===== src/rtl/l2_input_buffer_pkg.sv =====
// Shared L2 inbound types: address widths, payload structs and FIFO occupancy helpers
// used by the input buffer and the decoder behind it.
package l2_input_buffer_pkg;

  localparam int ADDR_W      = 32;
  localparam int LINE_OFF_W  = 4;
  localparam int LINE_ADDR_W = ADDR_W - LINE_OFF_W;

  localparam int RSP_PAY_W_DEF = 64;
  localparam int FWD_PAY_W_DEF = 32;
  localparam int REQ_PAY_W_DEF = 32;

  typedef logic [ADDR_W-1:0]      addr_t;
  typedef logic [LINE_ADDR_W-1:0] line_addr_t;

  typedef struct packed {
    line_addr_t               addr;
    logic [RSP_PAY_W_DEF-1:0] pay;
  } l2_rsp_in_t;

  typedef struct packed {
    line_addr_t               addr;
    logic [FWD_PAY_W_DEF-1:0] pay;
  } l2_fwd_in_t;

  typedef struct packed {
    addr_t                    addr;
    logic [REQ_PAY_W_DEF-1:0] pay;
  } l2_cpu_req_t;

  // Two-entry channel FIFO occupancy
  typedef logic [1:0] fifo_cnt_t;
  localparam fifo_cnt_t FIFO_EMPTY = 2'd0;
  localparam fifo_cnt_t FIFO_FULL  = 2'd2;

  function automatic fifo_cnt_t cnt_next(fifo_cnt_t cnt, logic push, logic pop);
    fifo_cnt_t res;
    res = cnt;
    case ({push, pop})
      2'b10:   res = cnt + 2'd1;
      2'b01:   res = cnt - 2'd1;
      default: res = cnt;
    endcase
    return res;
  endfunction

endpackage


===== src/rtl/l2_input_buffer_if.sv =====
// One valid/ready channel carrying a line/byte address plus an opaque payload.
// master drives valid/addr/pay, slave returns ready.
interface l2_input_buffer_if #(
  parameter int AW = l2_input_buffer_pkg::LINE_ADDR_W,
  parameter int PW = l2_input_buffer_pkg::RSP_PAY_W_DEF
) ();

  logic          valid;
  logic          ready;
  logic [AW-1:0] addr;
  logic [PW-1:0] pay;

  modport master (output valid, output addr, output pay, input  ready);
  modport slave  (input  valid, input  addr, input  pay, output ready);

endinterface


===== src/rtl/l2_input_buffer_chan_fifo2.sv =====
// Two-entry FIFO with a registered in_ready and zero-bubble head presentation.
// Storage is never reset; only occupancy, pointers and flags are.
module l2_chan_fifo2
  import l2_input_buffer_pkg::*;
#(
  parameter int W = 8
) (
  input  logic         clk,
  input  logic         rst,
  input  logic         in_valid_i,
  output logic         in_ready_o,
  input  logic [W-1:0] in_data_i,
  output logic         out_valid_o,
  input  logic         out_ready_i,
  output logic [W-1:0] out_data_o,
  output logic         empty_o
);

  fifo_cnt_t    count_q, count_d;
  logic         wptr_q, wptr_d;
  logic         rptr_q, rptr_d;
  logic         in_ready_q, in_ready_d;
  logic         empty_q, empty_d;
  logic [W-1:0] mem_q [2];

  logic push, pop;

  assign push        = in_valid_i & in_ready_q;
  assign out_valid_o = (count_q != FIFO_EMPTY);
  assign pop         = out_valid_o & out_ready_i;

  always_comb begin
    count_d    = cnt_next(count_q, push, pop);
    wptr_d     = push ? ~wptr_q : wptr_q;
    rptr_d     = pop  ? ~rptr_q : rptr_q;
    // ready looks at next occupancy so the sender sees it right after the edge
    in_ready_d = (count_d != FIFO_FULL);
    empty_d    = (count_d == FIFO_EMPTY);
  end

  always_ff @(posedge clk or negedge rst) begin
    if (!rst) begin
      count_q    <= FIFO_EMPTY;
      wptr_q     <= 1'b0;
      rptr_q     <= 1'b0;
      in_ready_q <= 1'b1;
      empty_q    <= 1'b1;
    end else begin
      count_q    <= count_d;
      wptr_q     <= wptr_d;
      rptr_q     <= rptr_d;
      in_ready_q <= in_ready_d;
      empty_q    <= empty_d;
    end
  end

  always_ff @(posedge clk) begin
    if (push) begin
      mem_q[wptr_q] <= in_data_i;
    end
  end

  // Head is masked while empty so stale storage never shows after reset
  assign out_data_o = out_valid_o ? mem_q[rptr_q] : '0;
  assign in_ready_o = in_ready_q;
  assign empty_o    = empty_q;

  count_in_range: assert property (@(posedge clk) disable iff (!rst)
    count_q <= FIFO_FULL);

  no_push_when_full: assert property (@(posedge clk) disable iff (!rst)
    push |-> (count_q != FIFO_FULL));

endmodule


===== src/rtl/l2_input_buffer.sv =====
// Staging buffer for the three L2 inbound channels ahead of l2_input_decoder.
// Each channel sits in its own 2-entry FIFO; external ready comes straight off a flop.
module l2_input_buffer
  import l2_input_buffer_pkg::*;
#(
  parameter int RSP_PAY_W = RSP_PAY_W_DEF,
  parameter int FWD_PAY_W = FWD_PAY_W_DEF,
  parameter int REQ_PAY_W = REQ_PAY_W_DEF,
  parameter int DEPTH     = 2
) (
  input  logic               clk,
  input  logic               rst,
  l2_input_buffer_if.slave   l2_rsp_in,
  l2_input_buffer_if.master  l2_rsp_in_int,
  l2_input_buffer_if.slave   l2_fwd_in,
  l2_input_buffer_if.master  l2_fwd_in_int,
  l2_input_buffer_if.slave   l2_cpu_req,
  l2_input_buffer_if.master  l2_cpu_req_int,
  output logic               inbuf_empty
);

  localparam int RSP_W = LINE_ADDR_W + RSP_PAY_W;
  localparam int FWD_W = LINE_ADDR_W + FWD_PAY_W;
  localparam int REQ_W = ADDR_W + REQ_PAY_W;

  if (DEPTH != 2) begin : g_depth_chk
    $error("l2_input_buffer supports DEPTH == 2 only");
  end

  logic [RSP_W-1:0] rsp_dout;
  logic [FWD_W-1:0] fwd_dout;
  logic [REQ_W-1:0] req_dout;
  logic             rsp_empty, fwd_empty, req_empty;

  l2_chan_fifo2 #(.W(RSP_W)) u_rsp_fifo (
    .clk         (clk),
    .rst         (rst),
    .in_valid_i  (l2_rsp_in.valid),
    .in_ready_o  (l2_rsp_in.ready),
    .in_data_i   ({l2_rsp_in.addr, l2_rsp_in.pay}),
    .out_valid_o (l2_rsp_in_int.valid),
    .out_ready_i (l2_rsp_in_int.ready),
    .out_data_o  (rsp_dout),
    .empty_o     (rsp_empty)
  );

  l2_chan_fifo2 #(.W(FWD_W)) u_fwd_fifo (
    .clk         (clk),
    .rst         (rst),
    .in_valid_i  (l2_fwd_in.valid),
    .in_ready_o  (l2_fwd_in.ready),
    .in_data_i   ({l2_fwd_in.addr, l2_fwd_in.pay}),
    .out_valid_o (l2_fwd_in_int.valid),
    .out_ready_i (l2_fwd_in_int.ready),
    .out_data_o  (fwd_dout),
    .empty_o     (fwd_empty)
  );

  l2_chan_fifo2 #(.W(REQ_W)) u_req_fifo (
    .clk         (clk),
    .rst         (rst),
    .in_valid_i  (l2_cpu_req.valid),
    .in_ready_o  (l2_cpu_req.ready),
    .in_data_i   ({l2_cpu_req.addr, l2_cpu_req.pay}),
    .out_valid_o (l2_cpu_req_int.valid),
    .out_ready_i (l2_cpu_req_int.ready),
    .out_data_o  (req_dout),
    .empty_o     (req_empty)
  );

  // Address sits in the upper bits of each packed entry
  assign l2_rsp_in_int.addr  = rsp_dout[RSP_W-1 -: LINE_ADDR_W];
  assign l2_rsp_in_int.pay   = rsp_dout[RSP_PAY_W-1:0];
  assign l2_fwd_in_int.addr  = fwd_dout[FWD_W-1 -: LINE_ADDR_W];
  assign l2_fwd_in_int.pay   = fwd_dout[FWD_PAY_W-1:0];
  assign l2_cpu_req_int.addr = req_dout[REQ_W-1 -: ADDR_W];
  assign l2_cpu_req_int.pay  = req_dout[REQ_PAY_W-1:0];

  assign inbuf_empty = rsp_empty & fwd_empty & req_empty;

endmodule


===== src/flat_wrapper.sv =====
// flat-port wrapper written by rule: the top's interface ports become plain ports
module l2_input_buffer_flat import l2_input_buffer_pkg::*;
#(
  parameter int RSP_PAY_W = RSP_PAY_W_DEF,
  parameter int FWD_PAY_W = FWD_PAY_W_DEF,
  parameter int REQ_PAY_W = REQ_PAY_W_DEF,
  parameter int DEPTH     = 2
)
  (clk, rst, inbuf_empty, l2_rsp_in_valid, l2_rsp_in_addr, l2_rsp_in_pay, l2_rsp_in_ready, l2_rsp_in_int_valid, l2_rsp_in_int_addr, l2_rsp_in_int_pay, l2_rsp_in_int_ready, l2_fwd_in_valid, l2_fwd_in_addr, l2_fwd_in_pay, l2_fwd_in_ready, l2_fwd_in_int_valid, l2_fwd_in_int_addr, l2_fwd_in_int_pay, l2_fwd_in_int_ready, l2_cpu_req_valid, l2_cpu_req_addr, l2_cpu_req_pay, l2_cpu_req_ready, l2_cpu_req_int_valid, l2_cpu_req_int_addr, l2_cpu_req_int_pay, l2_cpu_req_int_ready);
  l2_input_buffer_if #(.AW(LINE_ADDR_W), .PW(64)) l2_rsp_in_i ();
  l2_input_buffer_if #(.AW(LINE_ADDR_W), .PW(64)) l2_rsp_in_int_i ();
  l2_input_buffer_if #(.AW(LINE_ADDR_W), .PW(32)) l2_fwd_in_i ();
  l2_input_buffer_if #(.AW(LINE_ADDR_W), .PW(32)) l2_fwd_in_int_i ();
  l2_input_buffer_if #(.AW(ADDR_W), .PW(32)) l2_cpu_req_i ();
  l2_input_buffer_if #(.AW(ADDR_W), .PW(32)) l2_cpu_req_int_i ();
  input  logic clk;
  input  logic rst;
  output logic inbuf_empty;
  input wire logic [$bits(l2_rsp_in_i.valid)-1:0] l2_rsp_in_valid;
  input wire logic [$bits(l2_rsp_in_i.addr)-1:0] l2_rsp_in_addr;
  input wire logic [$bits(l2_rsp_in_i.pay)-1:0] l2_rsp_in_pay;
  output wire logic [$bits(l2_rsp_in_i.ready)-1:0] l2_rsp_in_ready;
  output wire logic [$bits(l2_rsp_in_int_i.valid)-1:0] l2_rsp_in_int_valid;
  output wire logic [$bits(l2_rsp_in_int_i.addr)-1:0] l2_rsp_in_int_addr;
  output wire logic [$bits(l2_rsp_in_int_i.pay)-1:0] l2_rsp_in_int_pay;
  input wire logic [$bits(l2_rsp_in_int_i.ready)-1:0] l2_rsp_in_int_ready;
  input wire logic [$bits(l2_fwd_in_i.valid)-1:0] l2_fwd_in_valid;
  input wire logic [$bits(l2_fwd_in_i.addr)-1:0] l2_fwd_in_addr;
  input wire logic [$bits(l2_fwd_in_i.pay)-1:0] l2_fwd_in_pay;
  output wire logic [$bits(l2_fwd_in_i.ready)-1:0] l2_fwd_in_ready;
  output wire logic [$bits(l2_fwd_in_int_i.valid)-1:0] l2_fwd_in_int_valid;
  output wire logic [$bits(l2_fwd_in_int_i.addr)-1:0] l2_fwd_in_int_addr;
  output wire logic [$bits(l2_fwd_in_int_i.pay)-1:0] l2_fwd_in_int_pay;
  input wire logic [$bits(l2_fwd_in_int_i.ready)-1:0] l2_fwd_in_int_ready;
  input wire logic [$bits(l2_cpu_req_i.valid)-1:0] l2_cpu_req_valid;
  input wire logic [$bits(l2_cpu_req_i.addr)-1:0] l2_cpu_req_addr;
  input wire logic [$bits(l2_cpu_req_i.pay)-1:0] l2_cpu_req_pay;
  output wire logic [$bits(l2_cpu_req_i.ready)-1:0] l2_cpu_req_ready;
  output wire logic [$bits(l2_cpu_req_int_i.valid)-1:0] l2_cpu_req_int_valid;
  output wire logic [$bits(l2_cpu_req_int_i.addr)-1:0] l2_cpu_req_int_addr;
  output wire logic [$bits(l2_cpu_req_int_i.pay)-1:0] l2_cpu_req_int_pay;
  input wire logic [$bits(l2_cpu_req_int_i.ready)-1:0] l2_cpu_req_int_ready;
  assign l2_rsp_in_i.valid = l2_rsp_in_valid;
  assign l2_rsp_in_i.addr = l2_rsp_in_addr;
  assign l2_rsp_in_i.pay = l2_rsp_in_pay;
  assign l2_rsp_in_ready = l2_rsp_in_i.ready;
  assign l2_rsp_in_int_valid = l2_rsp_in_int_i.valid;
  assign l2_rsp_in_int_addr = l2_rsp_in_int_i.addr;
  assign l2_rsp_in_int_pay = l2_rsp_in_int_i.pay;
  assign l2_rsp_in_int_i.ready = l2_rsp_in_int_ready;
  assign l2_fwd_in_i.valid = l2_fwd_in_valid;
  assign l2_fwd_in_i.addr = l2_fwd_in_addr;
  assign l2_fwd_in_i.pay = l2_fwd_in_pay;
  assign l2_fwd_in_ready = l2_fwd_in_i.ready;
  assign l2_fwd_in_int_valid = l2_fwd_in_int_i.valid;
  assign l2_fwd_in_int_addr = l2_fwd_in_int_i.addr;
  assign l2_fwd_in_int_pay = l2_fwd_in_int_i.pay;
  assign l2_fwd_in_int_i.ready = l2_fwd_in_int_ready;
  assign l2_cpu_req_i.valid = l2_cpu_req_valid;
  assign l2_cpu_req_i.addr = l2_cpu_req_addr;
  assign l2_cpu_req_i.pay = l2_cpu_req_pay;
  assign l2_cpu_req_ready = l2_cpu_req_i.ready;
  assign l2_cpu_req_int_valid = l2_cpu_req_int_i.valid;
  assign l2_cpu_req_int_addr = l2_cpu_req_int_i.addr;
  assign l2_cpu_req_int_pay = l2_cpu_req_int_i.pay;
  assign l2_cpu_req_int_i.ready = l2_cpu_req_int_ready;
  l2_input_buffer #(.RSP_PAY_W(RSP_PAY_W), .FWD_PAY_W(FWD_PAY_W), .REQ_PAY_W(REQ_PAY_W), .DEPTH(DEPTH)) u_core (.clk(clk), .rst(rst), .l2_rsp_in(l2_rsp_in_i), .l2_rsp_in_int(l2_rsp_in_int_i), .l2_fwd_in(l2_fwd_in_i), .l2_fwd_in_int(l2_fwd_in_int_i), .l2_cpu_req(l2_cpu_req_i), .l2_cpu_req_int(l2_cpu_req_int_i), .inbuf_empty(inbuf_empty));
endmodule

===== config.mk =====
export PLATFORM = asap7
export DESIGN_NAME = l2_input_buffer_flat
export DESIGN_NICKNAME = d
export VERILOG_FILES = /design/src/rtl/l2_input_buffer_pkg.sv /design/src/rtl/l2_input_buffer_if.sv /design/src/rtl/l2_input_buffer_chan_fifo2.sv /design/src/rtl/l2_input_buffer.sv /design/src/flat_wrapper.sv
export SDC_FILE = /design/constraint.sdc
export NUM_CORES = 1
export LEC_CHECK = 0
export ABC_AREA = 1
export BUFFER_PORTS_ARGS = -buffer_cell BUFx4_ASAP7_75t_R
export CORE_MARGIN = 2
export CORE_UTILIZATION = 50
export CORNER = BC
export CTS_CLUSTER_SIZE = 40
export DETAILED_ROUTE_END_ITERATION = 8
export PLACE_DENSITY = 0.77
export SLEW_MARGIN = 0
export SYNTH_ARGS = -nofsm -noshare
export SYNTH_HDL_FRONTEND = slang
export SYNTH_HIERARCHICAL = 1
export SYNTH_MINIMUM_KEEP_SIZE = 0
export SYNTH_SLANG_ARGS = --single-unit

===== constraint.sdc =====
# times in ps, capacitances in fF
create_clock -name clk -period 515 [get_ports clk]
set_input_delay 51.5 -clock clk [delete_from_list [all_inputs] [get_ports clk]]
set_output_delay 51.5 -clock clk [all_outputs]
set_load 2 [all_outputs]

===== asap7_excerpts/config.mk =====
# Some lines of asap7/config.mk
# The design's config.mk overrides what is set with ?=.
export DONT_USE_CELLS          = *x1p*_ASAP7* *xp*_ASAP7*
export DONT_USE_CELLS          += SDF* ICG*
export IO_PLACER_H             ?= M4
export IO_PLACER_V             ?= M5
export PLACE_DENSITY ?= 0.60
export MIN_ROUTING_LAYER       ?= M2
export MIN_CLK_ROUTING_LAYER   ?= M4
export MAX_ROUTING_LAYER       ?= M7

===== asap7_excerpts/tech.lef =====
# Some lines of asap7/lef/asap7_tech_1x_201209.lef
LAYER M1
  TYPE ROUTING ;
  DIRECTION VERTICAL ;
  PITCH 0.036 ;
  WIDTH 0.018 ;
END M1
LAYER M2
  TYPE ROUTING ;
  DIRECTION HORIZONTAL ;
  WIDTH 0.018 ;
  PITCH 0.045 0.036 ;
END M2
LAYER M3
  TYPE ROUTING ;
  DIRECTION VERTICAL ;
  PITCH 0.036 ;
  WIDTH 0.018 ;
END M3
LAYER M4
  TYPE ROUTING ;
  DIRECTION HORIZONTAL ;
  PITCH 0.048 ;
  WIDTH 0.024 ;
END M4
LAYER M5
  TYPE ROUTING ;
  DIRECTION VERTICAL ;
  PITCH 0.048 ;
  WIDTH 0.024 ;
END M5
LAYER M6
  TYPE ROUTING ;
  DIRECTION HORIZONTAL ;
  PITCH 0.064 ;
  WIDTH 0.032 ;
END M6
LAYER M7
  TYPE ROUTING ;
  DIRECTION VERTICAL ;
  PITCH 0.064 ;
  WIDTH 0.032 ;
  TYPE ROUTING ;
  DIRECTION VERTICAL ;
END M7
# Some lines of asap7/lef/asap7sc7p5t_28_R_1x_220121a.lef
SITE asap7sc7p5t
  CLASS CORE ;
  SIZE 0.054 BY 0.270 ;
END asap7sc7p5t

===== asap7_excerpts/setRC.tcl =====
# Some lines of asap7/setRC.tcl
# kohm/um and fF/um, for estimates until the routed wires are extracted.
set_layer_rc -layer M2 -resistance 4.62311E-02 -capacitance 1.84542E-01
set_layer_rc -layer M3 -resistance 3.63251E-02 -capacitance 1.53955E-01
set_layer_rc -layer M4 -resistance 2.03083E-02 -capacitance 1.89434E-01
set_layer_rc -layer M5 -resistance 1.93005E-02 -capacitance 1.71593E-01
set_layer_rc -layer M6 -resistance 1.18619E-02 -capacitance 1.76146E-01
set_layer_rc -layer M7 -resistance 1.25311E-02 -capacitance 1.47030E-01
set_wire_rc -signal -resistance 3.23151E-02 -capacitance 1.73323E-01
set_wire_rc -clock -resistance 5.13971E-02 -capacitance 1.44549E-01

===== asap7_excerpts/cells.lib =====
/* An excerpt, not the whole library; the values are those that the flow read. It holds, for a
   selection of cell families, the type with the most instances after synthesis (run 1). It also
   covers part of the worst setup path after layout (run 1). Some of that path's arcs have their
   delay table, with only the index points near the path's slews and loads. Units and nominal
   conditions, the same in each file, are given once. Other cells, attributes and tables are
   omitted. */
/* asap7/lib/NLDM/asap7sc7p5t_INVBUF_RVT_FF_nldm_220122.lib.gz */
library (asap7sc7p5t_INVBUF_RVT_FF_nldm_211120) {
  delay_model : table_lookup;
  capacitive_load_unit (1,ff);
  leakage_power_unit : "1pW";
  time_unit : "1ps";
  voltage_unit : "1V";
  input_threshold_pct_fall : 50;
  input_threshold_pct_rise : 50;
  nom_temperature : 0;
  nom_voltage : 0.77;
  output_threshold_pct_fall : 50;
  output_threshold_pct_rise : 50;
  slew_lower_threshold_pct_fall : 10;
  slew_lower_threshold_pct_rise : 10;
  slew_upper_threshold_pct_fall : 90;
  slew_upper_threshold_pct_rise : 90;
  operating_conditions (PVT_0P77V_0C) {
    process : 1;
    temperature : 0;
    voltage : 0.77;
  }
  lu_table_template (delay_template_7x7_x1) {
    variable_1 : input_net_transition;
    variable_2 : total_output_net_capacitance;
  }
  cell (BUFx4_ASAP7_75t_R) {
    area : 0.10206;
    pin (Y) {
      direction : output;
      function : "A";
      max_capacitance : 184.32;
      timing () {
        related_pin : "A";
        timing_sense : positive_unate;
        timing_type : combinational;
        cell_fall (delay_template_7x7_x1) {
          index_1 ("5, 10, 20");
          index_2 ("2.88, 5.76");
          values ( \
            "18.9473, 21.5124", \
            "20.4529, 23.065", \
            "23.9217, 26.5185" \
          );
        }
      }
    }
    pin (A) {
      direction : input;
      capacitance : 0.581966;
      rise_capacitance : 0.581966;
      fall_capacitance : 0.581489;
    }
  }
  cell (BUFx6f_ASAP7_75t_R) {
    area : 0.1458;
    pin (Y) {
      direction : output;
      function : "A";
      max_capacitance : 184.32;
      timing () {
        related_pin : "A";
        timing_sense : positive_unate;
        timing_type : combinational;
        cell_fall (delay_template_7x7_x1) {
          index_1 ("10, 20, 40");
          index_2 ("46.08, 92.16, 184.32");
          values ( \
            "31.841, 50.0699, 86.4332", \
            "34.9128, 53.1437, 89.5148", \
            "39.6808, 57.9089, 94.2168" \
          );
        }
      }
    }
    pin (A) {
      direction : input;
      capacitance : 1.33316;
      rise_capacitance : 1.33316;
      fall_capacitance : 1.32962;
    }
  }
  cell (INVx1_ASAP7_75t_R) {
    area : 0.04374;
    leakage_power () {
      value : 32.6162;
    }
    pin (Y) {
      direction : output;
      function : "!A";
      max_capacitance : 46.08;
    }
    pin (A) {
      direction : input;
      capacitance : 0.683716;
      rise_capacitance : 0.683678;
      fall_capacitance : 0.683716;
    }
  }
}
/* asap7/lib/NLDM/asap7sc7p5t_OA_RVT_FF_nldm_211120.lib.gz */
library (asap7sc7p5t_OA_RVT_FF_nldm_211120) {
  lu_table_template (delay_template_7x7_x1) {
    variable_1 : input_net_transition;
    variable_2 : total_output_net_capacitance;
  }
  cell (OA211x2_ASAP7_75t_R) {
    area : 0.11664;
    pin (Y) {
      direction : output;
      function : "(A1 * B * C) + (A2 * B * C)";
      max_capacitance : 92.16;
      timing () {
        related_pin : "A2";
        timing_sense : positive_unate;
        timing_type : combinational;
        cell_fall (delay_template_7x7_x1) {
          index_1 ("160, 320");
          index_2 ("1.44, 2.88, 5.76");
          values ( \
            "52.8442, 56.0481, 61.1071", \
            "70.808, 74.3536, 79.8881" \
          );
        }
      }
    }
    pin (A1) {
      direction : input;
      capacitance : 0.541166;
      rise_capacitance : 0.536639;
      fall_capacitance : 0.541166;
    }
    pin (A2) {
      direction : input;
      capacitance : 0.570419;
      rise_capacitance : 0.570067;
      fall_capacitance : 0.570419;
    }
    pin (B) {
      direction : input;
      capacitance : 0.437017;
      rise_capacitance : 0.437017;
      fall_capacitance : 0.430291;
    }
    pin (C) {
      direction : input;
      capacitance : 0.447261;
      rise_capacitance : 0.447261;
      fall_capacitance : 0.439142;
    }
  }
  cell (OA21x2_ASAP7_75t_R) {
    area : 0.10206;
    leakage_power () {
      value : 118.393;
    }
    pin (Y) {
      direction : output;
      function : "(A1 * B) + (A2 * B)";
      max_capacitance : 92.16;
    }
    pin (A1) {
      direction : input;
      capacitance : 0.618357;
      rise_capacitance : 0.61012;
      fall_capacitance : 0.618357;
    }
    pin (A2) {
      direction : input;
      capacitance : 0.64849;
      rise_capacitance : 0.64849;
      fall_capacitance : 0.648421;
    }
    pin (B) {
      direction : input;
      capacitance : 0.636321;
      rise_capacitance : 0.636321;
      fall_capacitance : 0.629252;
    }
  }
}
/* asap7/lib/NLDM/asap7sc7p5t_SIMPLE_RVT_FF_nldm_211120.lib.gz */
library (asap7sc7p5t_SIMPLE_RVT_FF_nldm_250407) {
  cell (NAND2x1_ASAP7_75t_R) {
    area : 0.08748;
    cell_leakage_power : 73.0228;
    leakage_power () {
      value : 73.0228;
    }
    pin (Y) {
      direction : output;
      function : "(!A) + (!B)";
      max_capacitance : 46.08;
    }
    pin (A) {
      direction : input;
      capacitance : 1.07898;
      rise_capacitance : 1.07898;
      fall_capacitance : 1.04531;
    }
    pin (B) {
      direction : input;
      capacitance : 1.08055;
      rise_capacitance : 1.07894;
      fall_capacitance : 1.08055;
    }
  }
}
/* asap7/lib/NLDM/asap7sc7p5t_SEQ_RVT_FF_nldm_220123.lib */
library (asap7sc7p5t_SEQ_RVT_FF_nldm_220123) {
  lu_table_template (delay_template_7x7) {
    variable_1 : input_net_transition;
    variable_2 : total_output_net_capacitance;
  }
  cell (DFFASRHQNx1_ASAP7_75t_R) {
    area : 0.37908;
    pin (QN) {
      direction : output;
      function : "IQN";
      max_capacitance : 46.08;
      timing () {
        related_pin : "CLK";
        timing_sense : non_unate;
        timing_type : rising_edge;
        cell_fall (delay_template_7x7) {
          index_1 ("10, 20");
          index_2 ("1.44, 2.88");
          values ( \
            "41.9779, 48.2945", \
            "44.7739, 51.0991" \
          );
        }
      }
    }
    pin (CLK) {
      direction : input;
      capacitance : 0.503152;
      rise_capacitance : 0.503152;
      fall_capacitance : 0.502958;
    }
    pin (D) {
      direction : input;
      capacitance : 0.623429;
      rise_capacitance : 0.623429;
      fall_capacitance : 0.620511;
    }
    pin (RESETN) {
      direction : input;
      capacitance : 0.802909;
      rise_capacitance : 0.802909;
      fall_capacitance : 0.800303;
    }
    pin (SETN) {
      direction : input;
      capacitance : 1.16446;
      rise_capacitance : 1.16211;
      fall_capacitance : 1.16446;
    }
    ff (IQN,IQNN) {
      clear : "!SETN";
      clocked_on : "CLK";
      next_state : "!D";
      preset : "!RESETN";
    }
  }
  cell (DFFHQNx1_ASAP7_75t_R) {
    area : 0.2916;
    leakage_power () {
      value : 150.698;
    }
    pin (QN) {
      direction : output;
      function : "IQN";
      max_capacitance : 46.08;
    }
    pin (CLK) {
      direction : input;
      capacitance : 0.52201;
      rise_capacitance : 0.517449;
      fall_capacitance : 0.52201;
    }
    pin (D) {
      direction : input;
      capacitance : 0.62135;
      rise_capacitance : 0.62135;
      fall_capacitance : 0.619256;
    }
    ff (IQN,IQNN) {
      clocked_on : "CLK";
      next_state : "!D";
    }
  }
}

### Cells and area after synthesis (run 1), for the excerpt's cell types

Cells by type:

| cell type | number | area (sq um) |
|---|---|---|
| NAND2x1 | 659 | 57.649 |
| DFFHQNx1 | 432 | 125.971 |
| OA21x2 | 432 | 44.090 |
| INVx1 | 236 | 10.323 |
| OA211x2 | 216 | 25.194 |
| DFFASRHQNx1 | 18 | 6.823 |
| BUFx6f | 10 | 1.458 |
| types not in the excerpt (19) | 212 | 24.247 |
| total | 2215 | 295.755 |

### Slew, load and delay along the final worst setup path (run 1)

Loads are pin plus wire capacitance. Wire resistance can move a delay away from a plain table lookup.

| launch | value |
|---|---|
| kind | register to output |
| launch clock arrival | 75.9 ps |

Arc by arc:

| cell type | arc | edge in and out | input wire delay (ps) | input transition (ps) | fanout | load capacitance (fF) | cell delay (ps) | output arrival (ps) |
|---|---|---|---|---|---|---|---|---|
| DFFASRHQNx1 | CLK -> QN | rise -> fall | 0.0 | 13.5 | 2 | 2.11 | 45.8 | 121.8 |
| BUFx6f | A -> Y | fall -> fall | 0.2 | 23.3 | 148 | 143.14 | 35.8 | 157.7 |
| OA211x2 | A2 -> Y | fall -> fall | 115.5 | 368.2 | 1 | 0.68 | 74.3 | 347.5 |
| BUFx4 | A -> Y | fall -> fall | 0.1 | 17.2 | 1 | 2.27 | 22.4 | 369.9 |

| at the end point | value |
|---|---|
| data arrival time | 370.2 ps |
| data required time | 463.5 ps |
| setup slack | 93.3 ps |

==> results_tabular.tex, run 1 <==
\begin{tabular}{lr}
\hline
Metric & Value \\
\hline
\multicolumn{2}{l}{\textbf{Route}} \\
\quad Initial drt markers & 435 \\
\quad First-pass DRT Iterations & 4 \\
\quad DR WL/cell & 2.208 um \\
\quad Vias per cell & 6.877 \\
\quad Total via count in the routed design & 20549 \\
\quad Detailed-route wire length & 6598 um \\
\quad DRC violation count after routing & 0 \\
\quad Remaining number of nets flagged by the antenna check after routing & 0 \\
\multicolumn{2}{l}{\textbf{Timing}} \\
\quad Worst clock skew & 8.146 ps \\
\quad Final cycle utilization of the critical path & 81.89\% \\
\quad Final hold violations & 0 \\
\quad RSZ-0062 raised after global routing & no \\
\quad Post-layout minimum cycle time & 421.7 ps \\
\quad Final sum of negative setup slack & 0 ps \\
\quad Max Transition Viols Final & 142 \\
\quad Slew headroom & -26.15\% \\
\quad Worst hold slack across all endpoints & 3.665 ps \\
\quad Highest attainable clock frequency & 2.371 GHz \\
\quad Transition time at the pin with the least slew margin & 403.7 ps \\
\quad Finish-stage setup viols & 0 \\
\multicolumn{2}{l}{\textbf{Setup path}} \\
\quad Slowest-stage cell, CP & OA211x2 \\
\quad Kind of start point of the critical path & flop \\
\quad Crit path launch & u\_core/u\_rsp\_fifo/rptr\_q \\
\quad Worst EP arrival & 370 ps \\
\quad Cells traversed along the worst timing path & BUFx6f, OA211x2, BUFx4 \\
\quad Critical-path maximum fanout & 148 \\
\quad Data required time of the worst path & 464 ps \\
\quad Crit-path leading delay family & compound AO/OA/AOI/OAI gates \\
\quad Crit Reg-Reg Startpoint & u\_core/u\_fwd\_fifo/in\_ready\_o \\
\quad Category of the most critical setup path & flop to output port \\
\quad Worst Path Buf+Inv & 2 \\
\quad Capturing element type of the critical path & output port \\
\quad CP peak stage delay & 74 ps \\
\multicolumn{2}{l}{\textbf{GRT}} \\
\quad Total routing usage reported by global routing & 9.442\% \\
\quad Largest net degree at the start of global routing & 149 \\
\quad Vias in the first global route & 19430 \\
\quad Wire length of the first global-routing pass & 10130 um \\
\quad Remaining global-route overflow & 0 \\
\multicolumn{2}{l}{\textbf{Floorplan}} \\
\quad Core Region & 582.6 um2 \\
\quad Height of the die & 28.32 um \\
\quad Count of boundary I/O pins & 447 \\
\quad Die outline width & 28.32 um \\
\quad Total die area & 802.0 um2 \\
\quad Starting density of the core & 50.76\% \\
\quad Number of placement rows & 89 \\
\multicolumn{2}{l}{\textbf{Clock tree}} \\
\quad Library cell used as clock root buffer & BUFx8 \\
\quad Number of setup buffers added after CTS & 0 \\
\quad Clock Pin Slew Worst Setup and Hold Paths & 15 ps \\
\quad Clock buffers created by TritonCTS & 25 \\
\quad Cts repair resizes & 0 \\
\quad TritonCTS clock tree & done \\
\quad H-tree depth & 1 \\
\quad CTS Sinks & 450 \\
\quad Hold-fix buffer count after cts & 235 \\
\quad Deepest clock path buffer count & 3 \\
\quad Clock insertion delay at the later pin of the skew report & 74 ps \\
\multicolumn{2}{l}{\textbf{Hold path}} \\
\quad Hold path start & l2\_fwd\_in\_int\_ready \\
\quad Tightest Hold Check Type & input port to flop \\
\multicolumn{2}{l}{\textbf{Run}} \\
\quad Number of violations of the max-capacitance limit & 0 \\
\multicolumn{2}{l}{\textbf{Layout}} \\
\quad Layout cell share with drive strength beyond 1 & 50.60\% \\
\quad Area growth syn-to-layout & 21.34\% \\
\quad Antenna Diode Count & 0 \\
\quad Total number of nets in the final design & 3015 \\
\multicolumn{2}{l}{\textbf{Logic synthesis}} \\
\quad Post-Syn Area per Cell & 0.1335 um2 \\
\quad Area of the mapped netlist & 295.8 um2 \\
\quad Register area share after synthesis & 44.90\% \\
\quad Count of state elements after synthesis & 450 \\
\quad Unique cell type count in the Yosys netlist & 26 \\
\quad Warnings from Yosys & 36 \\
\quad Count of mapped cells out of synthesis & 2215 \\
\multicolumn{2}{l}{\textbf{Placement}} \\
\quad GP Congestion & 0.5587 \\
\quad Port bufs & 446 \\
\quad Final HPWL from detailed placement & 4564 um \\
\multicolumn{2}{l}{\textbf{Power}} \\
\quad Maximum ir drop on the vdd rail & 7.031 mV \\
\quad Leakage & 220.7 nW \\
\quad Power density relative to cell area & 24270 mW/mm2 \\
\multicolumn{2}{l}{\textbf{Run status}} \\
\quad Failing checks & slew limit \\
\quad Status & complete, but fails checks \\
\hline
\end{tabular}
==> final timing paths <==
| path | endpoint | slack (ps) | cells past startpoint |
|---|---|---|---|
| worst max register to register | u_core/u_fwd_fifo/mem_q[1][58] | 204 | 5 |
| min in group asynchronous | u_core/u_fwd_fifo/empty_o | 13 | 4 |
| max in group asynchronous | u_core/u_req_fifo/in_ready_o | 436 | 5 |
| worst max-delay path | l2_rsp_in_int_pay[28] | 93 | 3 |
| worst min-delay path | u_core/u_fwd_fifo/count_q[1] | 4 | 3 |
| worst min register to register | u_core/u_fwd_fifo/mem_q[1][10] | 45 | 2 |
==> metal layers <==
| metal | up-vias | routed length (um) | GRT usage (%) |
|---|---|---|---|
| M1 | 8268 | - | - |
| M2 | 10902 | 2462 | 20.31 |
| M3 | 1070 | 3053 | 18.79 |
| M4 | 305 | 674 | 3.978 |
| M5 | 4 | 407 | 3.144 |
| M6 | 0 | 0 | 0 |
| M7 | - | 0 | 0 |
==> layout make-up <==
class | count | area [um2]
tap | 178 | 5.190
fill | 2741 | 223.8
multi-input combinational | 1355 | 133.6
clock inverter | 3 | 0.6269
sequential | 450 | 132.8
tie | 18 | 0.7873
clock buffer | 43 | 10.37
inverter | 241 | 10.72
timing repair buffer | 700 | 64.78
==> logic make-up after synthesis <==
| kind of cell | share of synthesized area [%] |
|---|---|
| other | 0.04437 |
| flip-flops | 44.90 |
| XOR/XNOR | 0.6507 |
| AO/OA/AOI/OAI | 23.78 |
| AND/OR/NAND/NOR | 20.69 |
| buffers and inverters | 9.933 |
==> tightest hold or removal path, cell delays in order <==
cell and delay (ps):
BUFx4 17, OAI21x1 10, OAI21x1 9
==> state kept, by name, indices dropped and copies added (netlist names) <==
name	cells
u_core/u_rsp_fifo/count_q	2
u_core/u_req_fifo/count_q	2
u_core/u_fwd_fifo/rptr_q	1
u_core/u_fwd_fifo/wptr_q	1
u_core/u_fwd_fifo/mem_q	120
u_core/u_req_fifo/wptr_q	1
u_core/u_rsp_fifo/wptr_q	1
u_core/u_req_fifo/mem_q	128
u_core/u_req_fifo/in_ready_o	1
u_core/u_rsp_fifo/rptr_q	1
u_core/u_req_fifo/rptr_q	1
u_core/u_rsp_fifo/empty_o	1
u_core/u_req_fifo/empty_o	1
u_core/u_fwd_fifo/count_q	2
u_core/u_rsp_fifo/in_ready_o	1
u_core/u_fwd_fifo/empty_o	1
u_core/u_fwd_fifo/in_ready_o	1
u_core/u_rsp_fifo/mem_q	184
==> where the power goes <==
group | internal [W] | switching, W | leakage [nW]
clock network | 0.000562 | 0.000471 | 10.4
registers | 0.00253 | 0.000525 | 64.4
logic | 0.00268 | 0.00195 | 146
total | 0.00577 | 0.00294 | 221
==> stage by stage <==
step | util (%) | instances | area, um2 | power, W | setup slack [ps]
global route | 61.59 | 2988 | 358.9 | 0.008969 | 125.4
CTS | 61.59 | 2988 | 358.9 | 0.008714 | 174.9
finish | 61.59 | 2988 | 358.9 | 0.008709 | 93.29
detailed placement | 56.77 | 2707 | 330.7 | 0.007646 | 233.4
global placement | 56.77 | 2707 | 330.7 | 0.007601 | 234.2
floorplan | - | 2230 | 296.4 | 0.006437 | 322.6
==> cells in the final DEF (no fill, tap or decap) <==
cell,n
NAND2x1,657
NAND3x1,6
BUFx8,3
NOR3x1,3
AOI21x1,3
NOR2x2,1
XOR2x2,9
NAND2x2,7
BUFx2,240
XNOR2x2,3
DFFHQNx1,432
OR2x6,2
INVx2,2
BUFx6f,8
INVx1,236
INVx5,1
OR2x4,1
BUFx4f,7
OAI21x1,6
INVx4,2
OA21x2,432
BUFx3,11
NOR2x1,9
CKINVDCx9p33,1
INVx8,1
INVx3,1
OA211x2,216
BUFx12,5
BUFx16f,22
BUFx24,1
DFFASRHQNx1,18
TIEHIx1,18
BUFx4,446
==> synthesized netlist by cell type <==
library cell  count  area share (%)
OAI21x1           6            0.24
INVx1           236             3.5
OA211x2         216             8.5
BUFx3            41             1.2
OR2x6             2            0.12
OA21x2          432              15
NAND3x1           6            0.33
INVx5             1           0.035
BUFx2            82             2.0
NOR2x1            9            0.27
BUFx12f          26             2.3
NOR3x1            3            0.16
NAND2x1         659              19
NOR2x2            1           0.049
BUFx6f           10            0.49
DFFASRHQNx1      18             2.3
INVx2             2           0.039
AOI21x1           3            0.12
XOR2x2            9            0.49
BUFx4f            7            0.28
OR2x2             1           0.030
TIEHIx1           3           0.044
XNOR2x2           3            0.16
INVx4             2           0.059
DFFHQNx1        432              43
NAND2x2           5            0.25
Power figures use the tool's default switching activity.
==> run 2: changes to the inputs <==
--- a/config.mk
+++ b/config.mk
@@ -5,7 +5,7 @@
 export SDC_FILE = /design/constraint.sdc
 export NUM_CORES = 1
 export LEC_CHECK = 0
-export ABC_AREA = 1
+export ABC_AREA = 0
 export BUFFER_PORTS_ARGS = -buffer_cell BUFx4_ASAP7_75t_R
 export CORE_MARGIN = 2
 export CORE_UTILIZATION = 50
==> constraint.sdc (replaced) <==
# times in ps, capacitances in fF
create_clock -name clk -period 432 [get_ports clk]
set_input_delay 43.2 -clock clk [delete_from_list [all_inputs] [get_ports clk]]
set_output_delay 43.2 -clock clk [all_outputs]
set_load 2 [all_outputs]
==> results_tabular.tex, run 2 <==
\begin{tabular}{lr}
\hline
Metric & Value \\
\hline
\multicolumn{2}{l}{\textbf{Clock tree}} \\
\quad Library cell used as clock root buffer & BUFx8 \\
\quad Clock Pin Slew Worst Setup and Hold Paths & 24 ps (+9 ps) \\
\quad Clock insertion delay at the later pin of the skew report & 75 ps (about the same) \\
\quad Clock buffers created by TritonCTS & 24 (-4.0\%) \\
\quad TritonCTS clock tree & done \\
\quad Deepest clock path buffer count & 3 (unchanged) \\
\quad CTS Sinks & 450 (unchanged) \\
\quad Number of setup buffers added after CTS & 0 (unchanged) \\
\quad H-tree depth & 1 (unchanged) \\
\multicolumn{2}{l}{\textbf{Placement}} \\
\quad Port bufs & 446 (unchanged) \\
\quad Final HPWL from detailed placement & 4873 um (+6.8\%) \\
\quad GP Congestion & 0.5814 (+4.1\%) \\
\quad Cell area after placement & 327.6 um2 (-0.96\%) \\
\multicolumn{2}{l}{\textbf{GRT}} \\
\quad Remaining global-route overflow & 0 (unchanged) \\
\quad Vias in the first global route & 21135 (+8.8\%) \\
\quad Total routing usage reported by global routing & 10.68\% (+1.2 points) \\
\quad Largest net degree at the start of global routing & 121 (-19\%) \\
\quad Wire length of the first global-routing pass & 11320 um (+12\%) \\
\multicolumn{2}{l}{\textbf{Layout}} \\
\quad Number of flip-flops under the largest register name & 184 (unchanged) \\
\quad Layout cell share with drive strength beyond 1 & 46.79\% (-3.8 points) \\
\quad Largest reg by FF count & u\_core/u\_rsp\_fifo/mem\_q \\
\quad Final-layout fill cell count & 2709 (-1.2\%) \\
\quad Total number of nets in the final design & 3170 (+5.1\%) \\
\quad Antenna Diode Count & 0 (unchanged) \\
\quad Most common cell after layout, fill and taps aside & NAND2x1 \\
\quad Area growth syn-to-layout & 25.93\% \\
\quad Area of all placed cells without fillers & 366.2 um2 (+2.0\%) \\
\quad Top library cells by usage in the layout, fill and taps aside & NAND2x1, BUFx4, DFFHQNx1 \\
\quad Largest registers & u\_core/u\_rsp\_fifo/mem\_q: 184 flops, u\_core/u\_req\_fifo/mem\_q: 128 flops, u\_core/u\_fwd\_fifo/mem\_q: 120 flops \\
\multicolumn{2}{l}{\textbf{Setup path}} \\
\quad Category of the most critical setup path & flop to output port \\
\quad Capturing element type of the critical path & output port \\
\quad Kind of start point of the critical path & flop \\
\quad Crit Reg-Reg Startpoint & u\_core/u\_rsp\_fifo/wptr\_q \\
\quad Crit path launch & u\_core/u\_rsp\_fifo/count\_q[1] \\
\quad Worst Path Buf+Inv & 2 (unchanged) \\
\quad Crit-path leading delay family & compound AO/OA/AOI/OAI gates \\
\quad CP peak stage delay & 57 ps (-17 ps) \\
\quad Critical-path maximum fanout & 70 (-53\%) \\
\quad Slowest-stage cell, CP & OA211x2 \\
\quad Worst EP arrival & 338 ps (-33 ps) \\
\quad Cells traversed along the worst timing path & NAND2x1, BUFx6f, OA211x2, BUFx4 \\
\quad Data required time of the worst path & 389 ps (-75 ps) \\
\multicolumn{2}{l}{\textbf{Logic synthesis}} \\
\quad Fraction of registers with async set/reset & 4.000\% (unchanged) \\
\quad Post-Syn Area per Cell & 0.1301 um2 (-2.6\%) \\
\quad Primary flip-flop cell chosen by synthesis mapping & DFFHQNx1 \\
\quad Register area share after synthesis & 45.67\% (+0.77 points) \\
\quad Top cell type's share of synthesized area & 43.32\% (+0.73 points) \\
\quad Unique cell type count in the Yosys netlist & 24 (-7.7\%) \\
\quad Warnings from Yosys & 36 (unchanged) \\
\quad Leading post-synthesis cells by cell area & DFFHQNx1, NAND2x1, OA211x2, OA21x2, AND3x1 \\
\quad Most numerous cell in the Yosys netlist & NAND2x1 \\
\quad Cell taking the most area after synthesis & DFFHQNx1 \\
\quad Count of state elements after synthesis & 450 (unchanged) \\
\quad Count of mapped cells out of synthesis & 2235 (+0.90\%) \\
\quad Area of the mapped netlist & 290.8 um2 (-1.7\%) \\
\quad Leading cell types by count after synthesis & NAND2x1, DFFHQNx1, INVx1 \\
\multicolumn{2}{l}{\textbf{Floorplan}} \\
\quad Die outline width & 28.12 um (-0.72\%) \\
\quad Starting density of the core & 50.93\% (+0.16 points) \\
\quad Total die area & 790.5 um2 (-1.4\%) \\
\quad Core Region & 571.0 um2 (-2.0\%) \\
\quad Height of the die & 28.12 um (-0.72\%) \\
\quad Number of placement rows & 88 (-1.1\%) \\
\quad Count of boundary I/O pins & 447 (unchanged) \\
\multicolumn{2}{l}{\textbf{Timing}} \\
\quad Slew headroom & 17.26\% (+43 points) \\
\quad Finish-stage setup viols & 0 (unchanged) \\
\quad Worst hold slack across all endpoints & 2.553 ps (-1.111 ps) \\
\quad Final hold violations & 0 (unchanged) \\
\quad Worst clock skew & 6.685 ps (-1.460 ps) \\
\quad Final cycle utilization of the critical path & 88.17\% \\
\quad Max Transition Viols Final & 0 (-100\%) \\
\quad RSZ-0062 raised after global routing & no \\
\quad Transition time at the pin with the least slew margin & 264.8 ps (-138.9 ps) \\
\quad Post-layout minimum cycle time & 380.9 ps \\
\quad Final sum of negative setup slack & 0 ps (unchanged) \\
\quad Highest attainable clock frequency & 2.625 GHz \\
\multicolumn{2}{l}{\textbf{Run}} \\
\quad Number of violations of the max-capacitance limit & 0 (unchanged) \\
\multicolumn{2}{l}{\textbf{Power}} \\
\quad Leakage & 225.8 nW (+2.3\%) \\
\quad Maximum ir drop on the vdd rail & 6.833 mV (-2.8\%) \\
\quad Power density relative to cell area & 27730 mW/mm2 (+14\%) \\
\multicolumn{2}{l}{\textbf{Route}} \\
\quad Remaining number of nets flagged by the antenna check after routing & 0 (unchanged) \\
\quad DRC violation count after routing & 0 (unchanged) \\
\quad First-pass DRT Iterations & 4 (unchanged) \\
\quad Wire length on M2 & 2648 um (+7.6\%) \\
\quad DR WL/cell & 2.359 um (+6.8\%) \\
\quad Total via count in the routed design & 22755 (+11\%) \\
\quad Detailed-route wire length & 7408 um (+12\%) \\
\quad Initial drt markers & 586 (+35\%) \\
\quad M3 routed wirelength & 3474 um (+14\%) \\
\quad Total M4 wirelength after detailed routing & 858 um (+27\%) \\
\quad Vias per cell & 7.247 (+5.4\%) \\
\multicolumn{2}{l}{\textbf{Run status}} \\
\quad Status & completed \\
\multicolumn{2}{l}{\textbf{Hold path}} \\
\quad Hold path start & l2\_rsp\_in\_addr[7] \\
\quad Tightest Hold Check Type & input port to flop \\
\hline
\end{tabular}
==> run 2: power by group <==
group / leakage (nW) / switching, W / total [W] / internal (W)
Sequential: 67.0 / 0.000482 / 0.00350 / 0.00302
Combinational: 149 / 0.00246 / 0.00547 / 0.00300
Clock: 9.80 / 0.000560 / 0.00119 / 0.000629
Total: 226 / 0.00350 / 0.0102 / 0.00665
==> run 2: final timing paths <==
check                      depth (start not counted)                              to  slack (ps)
max                                                4           l2_rsp_in_int_pay[31]          51
min                                                4  u_core/u_rsp_fifo/mem_q[1][71]           3
max reg2reg                                        5   u_core/u_rsp_fifo/mem_q[0][9]         164
min reg2reg                                        2   u_core/u_req_fifo/mem_q[1][7]          45
max in group asynchronous                          3    u_core/u_req_fifo/in_ready_o         380
min in group asynchronous                          3    u_core/u_rsp_fifo/count_q[0]           3
==> run 2: layer usage <==
metal / part of all wire [%] / vias up / track usage [%]
M1: - / 8808 / -
M2: 36 / 12120 / 23.71
M3: 47 / 1514 / 21.07
M4: 12 / 313 / 3.812
M5: 5.8 / 0 / 3.658
M6: 0 / 0 / 0
M7: 0 / - / 0
==> run 2: kinds of logic (layout without fill, tap and decap cells) <==
logic type             count (synthesis)  in the layout  share of synthesized area, %
other                                  3             18                       0.04513
flip-flops                           450            450                         45.67
AO/OA/AOI/OAI                        660            660                         23.21
buffers and inverters                419           1133                         9.552
XOR/XNOR                              12             12                        0.6619
AND/OR/NAND/NOR                      691            691                         20.86
==> run 2: worst reg2reg max path, delay by kind of cell (launching register included) <==
family / cells / stage delay, ps
AOI/OAI and AO/OA: 1 / 17
and+or+nand+nor: 2 / 105
DFF: 1 / 52
buffers and inverters: 2 / 82
==> run 2: final cells by class <==
| type | count | area (um2) | area share (%) |
|---|---|---|---|
| Clock buffer | 39 | 9.652 | 2.636 |
| Tap cell | 176 | 5.132 | 1.402 |
| Tie cell | 18 | 0.7873 | 0.2150 |
| Clock inverter | 5 | 0.6853 | 0.1871 |
| Sequential cell | 450 | 132.8 | 36.27 |
| Multi-Input combinational cell | 1363 | 130.2 | 35.56 |
| Inverter | 231 | 10.21 | 2.787 |
| Timing Repair Buffer | 858 | 76.72 | 20.95 |
==> run 2: what timing repair did <==
item,4_1_cts,5_1_grt
hold endpoints to repair,454,32
hold buffers,356,32
gates resized for setup,0,0
==> run 2: through the flow <==
| stage | utilization (%) | worst slack (ps) | std cells | total power, W |
|---|---|---|---|---|
| after CTS | 63.73 | 77.30 | 3108 | 0.01014 |
| after detailed placement | 57.37 | 156.4 | 2708 | 0.008894 |
| after global routing | 64.13 | 43.87 | 3140 | 0.01045 |
| final | 64.13 | 51.09 | 3140 | 0.01015 |
| after global placement | 57.37 | 166.3 | 2708 | 0.008845 |
| after floorplan | - | 247.9 | 2250 | 0.007447 |
==> run 3: changes to the inputs <==
--- a/config.mk
+++ b/config.mk
@@ -7,12 +7,13 @@
 export LEC_CHECK = 0
 export ABC_AREA = 0
 export BUFFER_PORTS_ARGS = -buffer_cell BUFx4_ASAP7_75t_R
+export CORE_ASPECT_RATIO = 1.25
 export CORE_MARGIN = 2
 export CORE_UTILIZATION = 50
 export CORNER = BC
 export CTS_CLUSTER_SIZE = 40
 export DETAILED_ROUTE_END_ITERATION = 8
-export PLACE_DENSITY = 0.77
+export PLACE_DENSITY = 0.73
 export SLEW_MARGIN = 0
 export SYNTH_ARGS = -nofsm -noshare
 export SYNTH_HDL_FRONTEND = slang
==> results_tabular.tex, run 3 (synthesis gave the netlist of run 2 again) <==
\begin{tabular}{lr}
\hline
Metric & Value \\
\hline
\multicolumn{2}{l}{\textbf{Timing}} \\
\quad Finish-stage setup viols & 0 (unchanged) \\
\quad Slew headroom & -87.54\% (-100 points) \\
\quad Highest attainable clock frequency & 2.505 GHz (-4.6\%) \\
\quad Worst hold slack across all endpoints & 2.233 ps (-0.3201 ps) \\
\quad Post-layout minimum cycle time & 399.3 ps (+18.37 ps) \\
\quad Max Transition Viols Final & 99 (+99) \\
\quad Final hold violations & 0 (unchanged) \\
\quad RSZ-0062 raised after global routing & no \\
\quad Final sum of negative setup slack & 0 ps (unchanged) \\
\quad Transition time at the pin with the least slew margin & 600.1 ps (+335.4 ps) \\
\quad Worst clock skew & 6.663 ps (-0.02233 ps) \\
\quad Final cycle utilization of the critical path & 92.43\% (+4.3 points) \\
\multicolumn{2}{l}{\textbf{Clock tree}} \\
\quad Cts repair resizes & 0 (unchanged) \\
\quad H-tree depth & 1 (unchanged) \\
\quad Hold-fix buffer count after cts & 326 (-8.4\%) \\
\quad TritonCTS clock tree & done \\
\quad Deepest clock path buffer count & 3 (unchanged) \\
\quad Clock buffers created by TritonCTS & 23 (-4.2\%) \\
\quad Library cell used as clock root buffer & BUFx8 \\
\quad Clock insertion delay at the later pin of the skew report & 71 ps (-3 ps) \\
\quad Clock Pin Slew Worst Setup and Hold Paths & 17 ps (-8 ps) \\
\quad CTS Sinks & 450 (unchanged) \\
\quad Number of setup buffers added after CTS & 0 (unchanged) \\
\multicolumn{2}{l}{\textbf{Layout}} \\
\quad Largest registers & u\_core/u\_rsp\_fifo/mem\_q: 184 flops, u\_core/u\_req\_fifo/mem\_q: 128 flops, u\_core/u\_fwd\_fifo/mem\_q: 120 flops \\
\quad Antenna Diode Count & 0 (unchanged) \\
\quad Layout cell share with drive strength beyond 1 & 46.23\% (-0.56 points) \\
\quad Total number of nets in the final design & 3143 (-0.85\%) \\
\quad Number of flip-flops under the largest register name & 184 (unchanged) \\
\quad Area growth syn-to-layout & 25.23\% \\
\quad Final Util & 63.38\% (-0.75 points) \\
\quad Most common cell after layout, fill and taps aside & NAND2x1 \\
\quad Largest reg by FF count & u\_core/u\_rsp\_fifo/mem\_q \\
\quad Final-layout fill cell count & 2773 (+2.4\%) \\
\quad Top library cells by usage in the layout, fill and taps aside & NAND2x1, BUFx4, DFFHQNx1 \\
\multicolumn{2}{l}{\textbf{Route}} \\
\quad Total via count in the routed design & 22539 (-0.95\%) \\
\quad Remaining number of nets flagged by the antenna check after routing & 0 (unchanged) \\
\quad DR WL/cell & 2.367 um (+0.31\%) \\
\quad Initial drt markers & 619 (+5.6\%) \\
\quad First-pass DRT Iterations & 4 (unchanged) \\
\quad Vias per cell & 7.199 (-0.66\%) \\
\quad DRC violation count after routing & 0 (unchanged) \\
\quad Detailed-route wire length & 7410 um (about the same) \\
\multicolumn{2}{l}{\textbf{Placement}} \\
\quad Port bufs & 446 (unchanged) \\
\quad GP Congestion & 0.5644 (-2.9\%) \\
\quad Final HPWL from detailed placement & 4884 um (+0.23\%) \\
\multicolumn{2}{l}{\textbf{Hold path}} \\
\quad Tightest Hold Check Type & input port to flop \\
\quad Hold-critical path depth & 3 (-1) \\
\quad Sink of the worst hold path & u\_core/u\_rsp\_fifo/mem\_q[0][87] \\
\quad Hold path start & l2\_rsp\_in\_addr[23] \\
\multicolumn{2}{l}{\textbf{Setup path}} \\
\quad Crit Reg-Reg Startpoint & u\_core/u\_fwd\_fifo/wptr\_q \\
\quad Internal reg-to-reg setup slack & 33 ps (-132 ps) \\
\quad Category of the most critical setup path & flop to flop \\
\quad Worst-case reg-to-reg path depth & 4 (-1) \\
\quad Data required time of the worst path & 489 ps (+100 ps) \\
\quad Capturing element type of the critical path & flop \\
\quad Critical-path maximum fanout & 120 (+71\%) \\
\quad R2R Path End & u\_core/u\_fwd\_fifo/mem\_q[0][17] \\
\quad Kind of start point of the critical path & flop \\
\quad Worst EP arrival & 457 ps (+119 ps) \\
\multicolumn{2}{l}{\textbf{GRT}} \\
\quad Total routing usage reported by global routing & 10.63\% (-0.055 points) \\
\quad Wire length of the first global-routing pass & 11220 um (-0.86\%) \\
\quad Remaining global-route overflow & 0 (unchanged) \\
\quad Largest net degree at the start of global routing & 121 (unchanged) \\
\quad Vias in the first global route & 20729 (-1.9\%) \\
\multicolumn{2}{l}{\textbf{Power}} \\
\quad Power density relative to cell area & 27730 mW/mm2 (about the same) \\
\quad Leakage & 223.6 nW (-0.97\%) \\
\quad Maximum ir drop on the vdd rail & 10.76 mV (+57\%) \\
\multicolumn{2}{l}{\textbf{Run status}} \\
\quad Status & complete, but fails checks \\
\quad Failing checks & slew limit \\
\multicolumn{2}{l}{\textbf{Floorplan}} \\
\quad Total die area & 791.6 um2 (+0.15\%) \\
\quad Starting density of the core & 50.61\% (-0.31 points) \\
\quad Height of the die & 30.96 um (+10\%) \\
\quad Core Region & 574.5 um2 (+0.62\%) \\
\quad Number of placement rows & 99 (+13\%) \\
\quad Count of boundary I/O pins & 447 (unchanged) \\
\quad Die outline width & 25.57 um (-9.1\%) \\
\multicolumn{2}{l}{\textbf{Run}} \\
\quad Number of violations of the max-capacitance limit & 0 (unchanged) \\
\hline
\end{tabular}
run 3: cell count changes in the layout (fill, tap and decap cells not counted), moves of 2 or more:
cell and delta:
BUFx12 -5, BUFx16f -2, BUFx2 -31, BUFx24 +2, BUFx3 +7, BUFx6f -4
run 3: report_power, final:
| part | switching, W | internal, W | total (W) |
|---|---|---|---|
| Combinational | 0.00245 | 0.00300 | 0.00545 |
| Clock | 0.000555 | 0.000573 | 0.00113 |
| Sequential | 0.000497 | 0.00302 | 0.00352 |
| Total | 0.00351 | 0.00659 | 0.0101 |
run 3: critical path: stages, from the launching register on:
cell	delay, ps
DFFASRHQNx1	51
INVx2	8
OR3x4	57
NAND2x1	60
OA21x2	23
run 3: area by class of cell:
type,count,area [um2],area share [%]
sequential,450,132.8,36.47
multi-input combinational,1363,130.2,35.76
timing repair buffer,832,74.64,20.50
inverter,231,10.21,2.803
clock buffer,33,8.690,2.386
tap,198,5.774,1.586
clock inverter,6,1.035,0.2843
tie,18,0.7873,0.2162
run 3: worst max path at each step:
stage	end	slack, ps	startpoint	cells after the start
3_3_place_gp	u_core/u_rsp_fifo/mem_q[0][7]	142	u_core/u_rsp_fifo/wptr_q	5
3_5_place_dp	u_core/u_rsp_fifo/mem_q[0][33]	137	u_core/u_rsp_fifo/wptr_q	5
5_1_grt	l2_cpu_req_int_pay[4]	64	u_core/u_req_fifo/count_q[1]	4
4_1_cts	l2_cpu_req_int_addr[4]	78	u_core/u_req_fifo/count_q[1]	4
2_1_floorplan	l2_rsp_in_int_addr[0]	248	u_core/u_rsp_fifo/rptr_q	5
6_report	u_core/u_fwd_fifo/mem_q[0][17]	33	u_core/u_fwd_fifo/wptr_q	4
run 3: layer usage:
layer	track usage, %	up-vias	wire length, um
M1	-	8750	-
M2	24.57	12000	2764
M3	20.45	1512	3417
M4	4.336	275	905
M5	2.753	2	314
M6	0.1157	0	8
M7	0	-	0
run 3: through the flow:
step / instance area (um2) / total power, W / cells / setup slack, ps
final: 364.1 / 0.01010 / 3131 / 32.72
after floorplan: 291.4 / 0.007447 / 2250 / 247.9
after detailed placement: 328.2 / 0.008902 / 2733 / 137.5
after CTS: 361.7 / 0.01008 / 3098 / 77.98
after global routing: 364.1 / 0.01039 / 3131 / 64.09
after global placement: 328.2 / 0.008856 / 2733 / 141.5
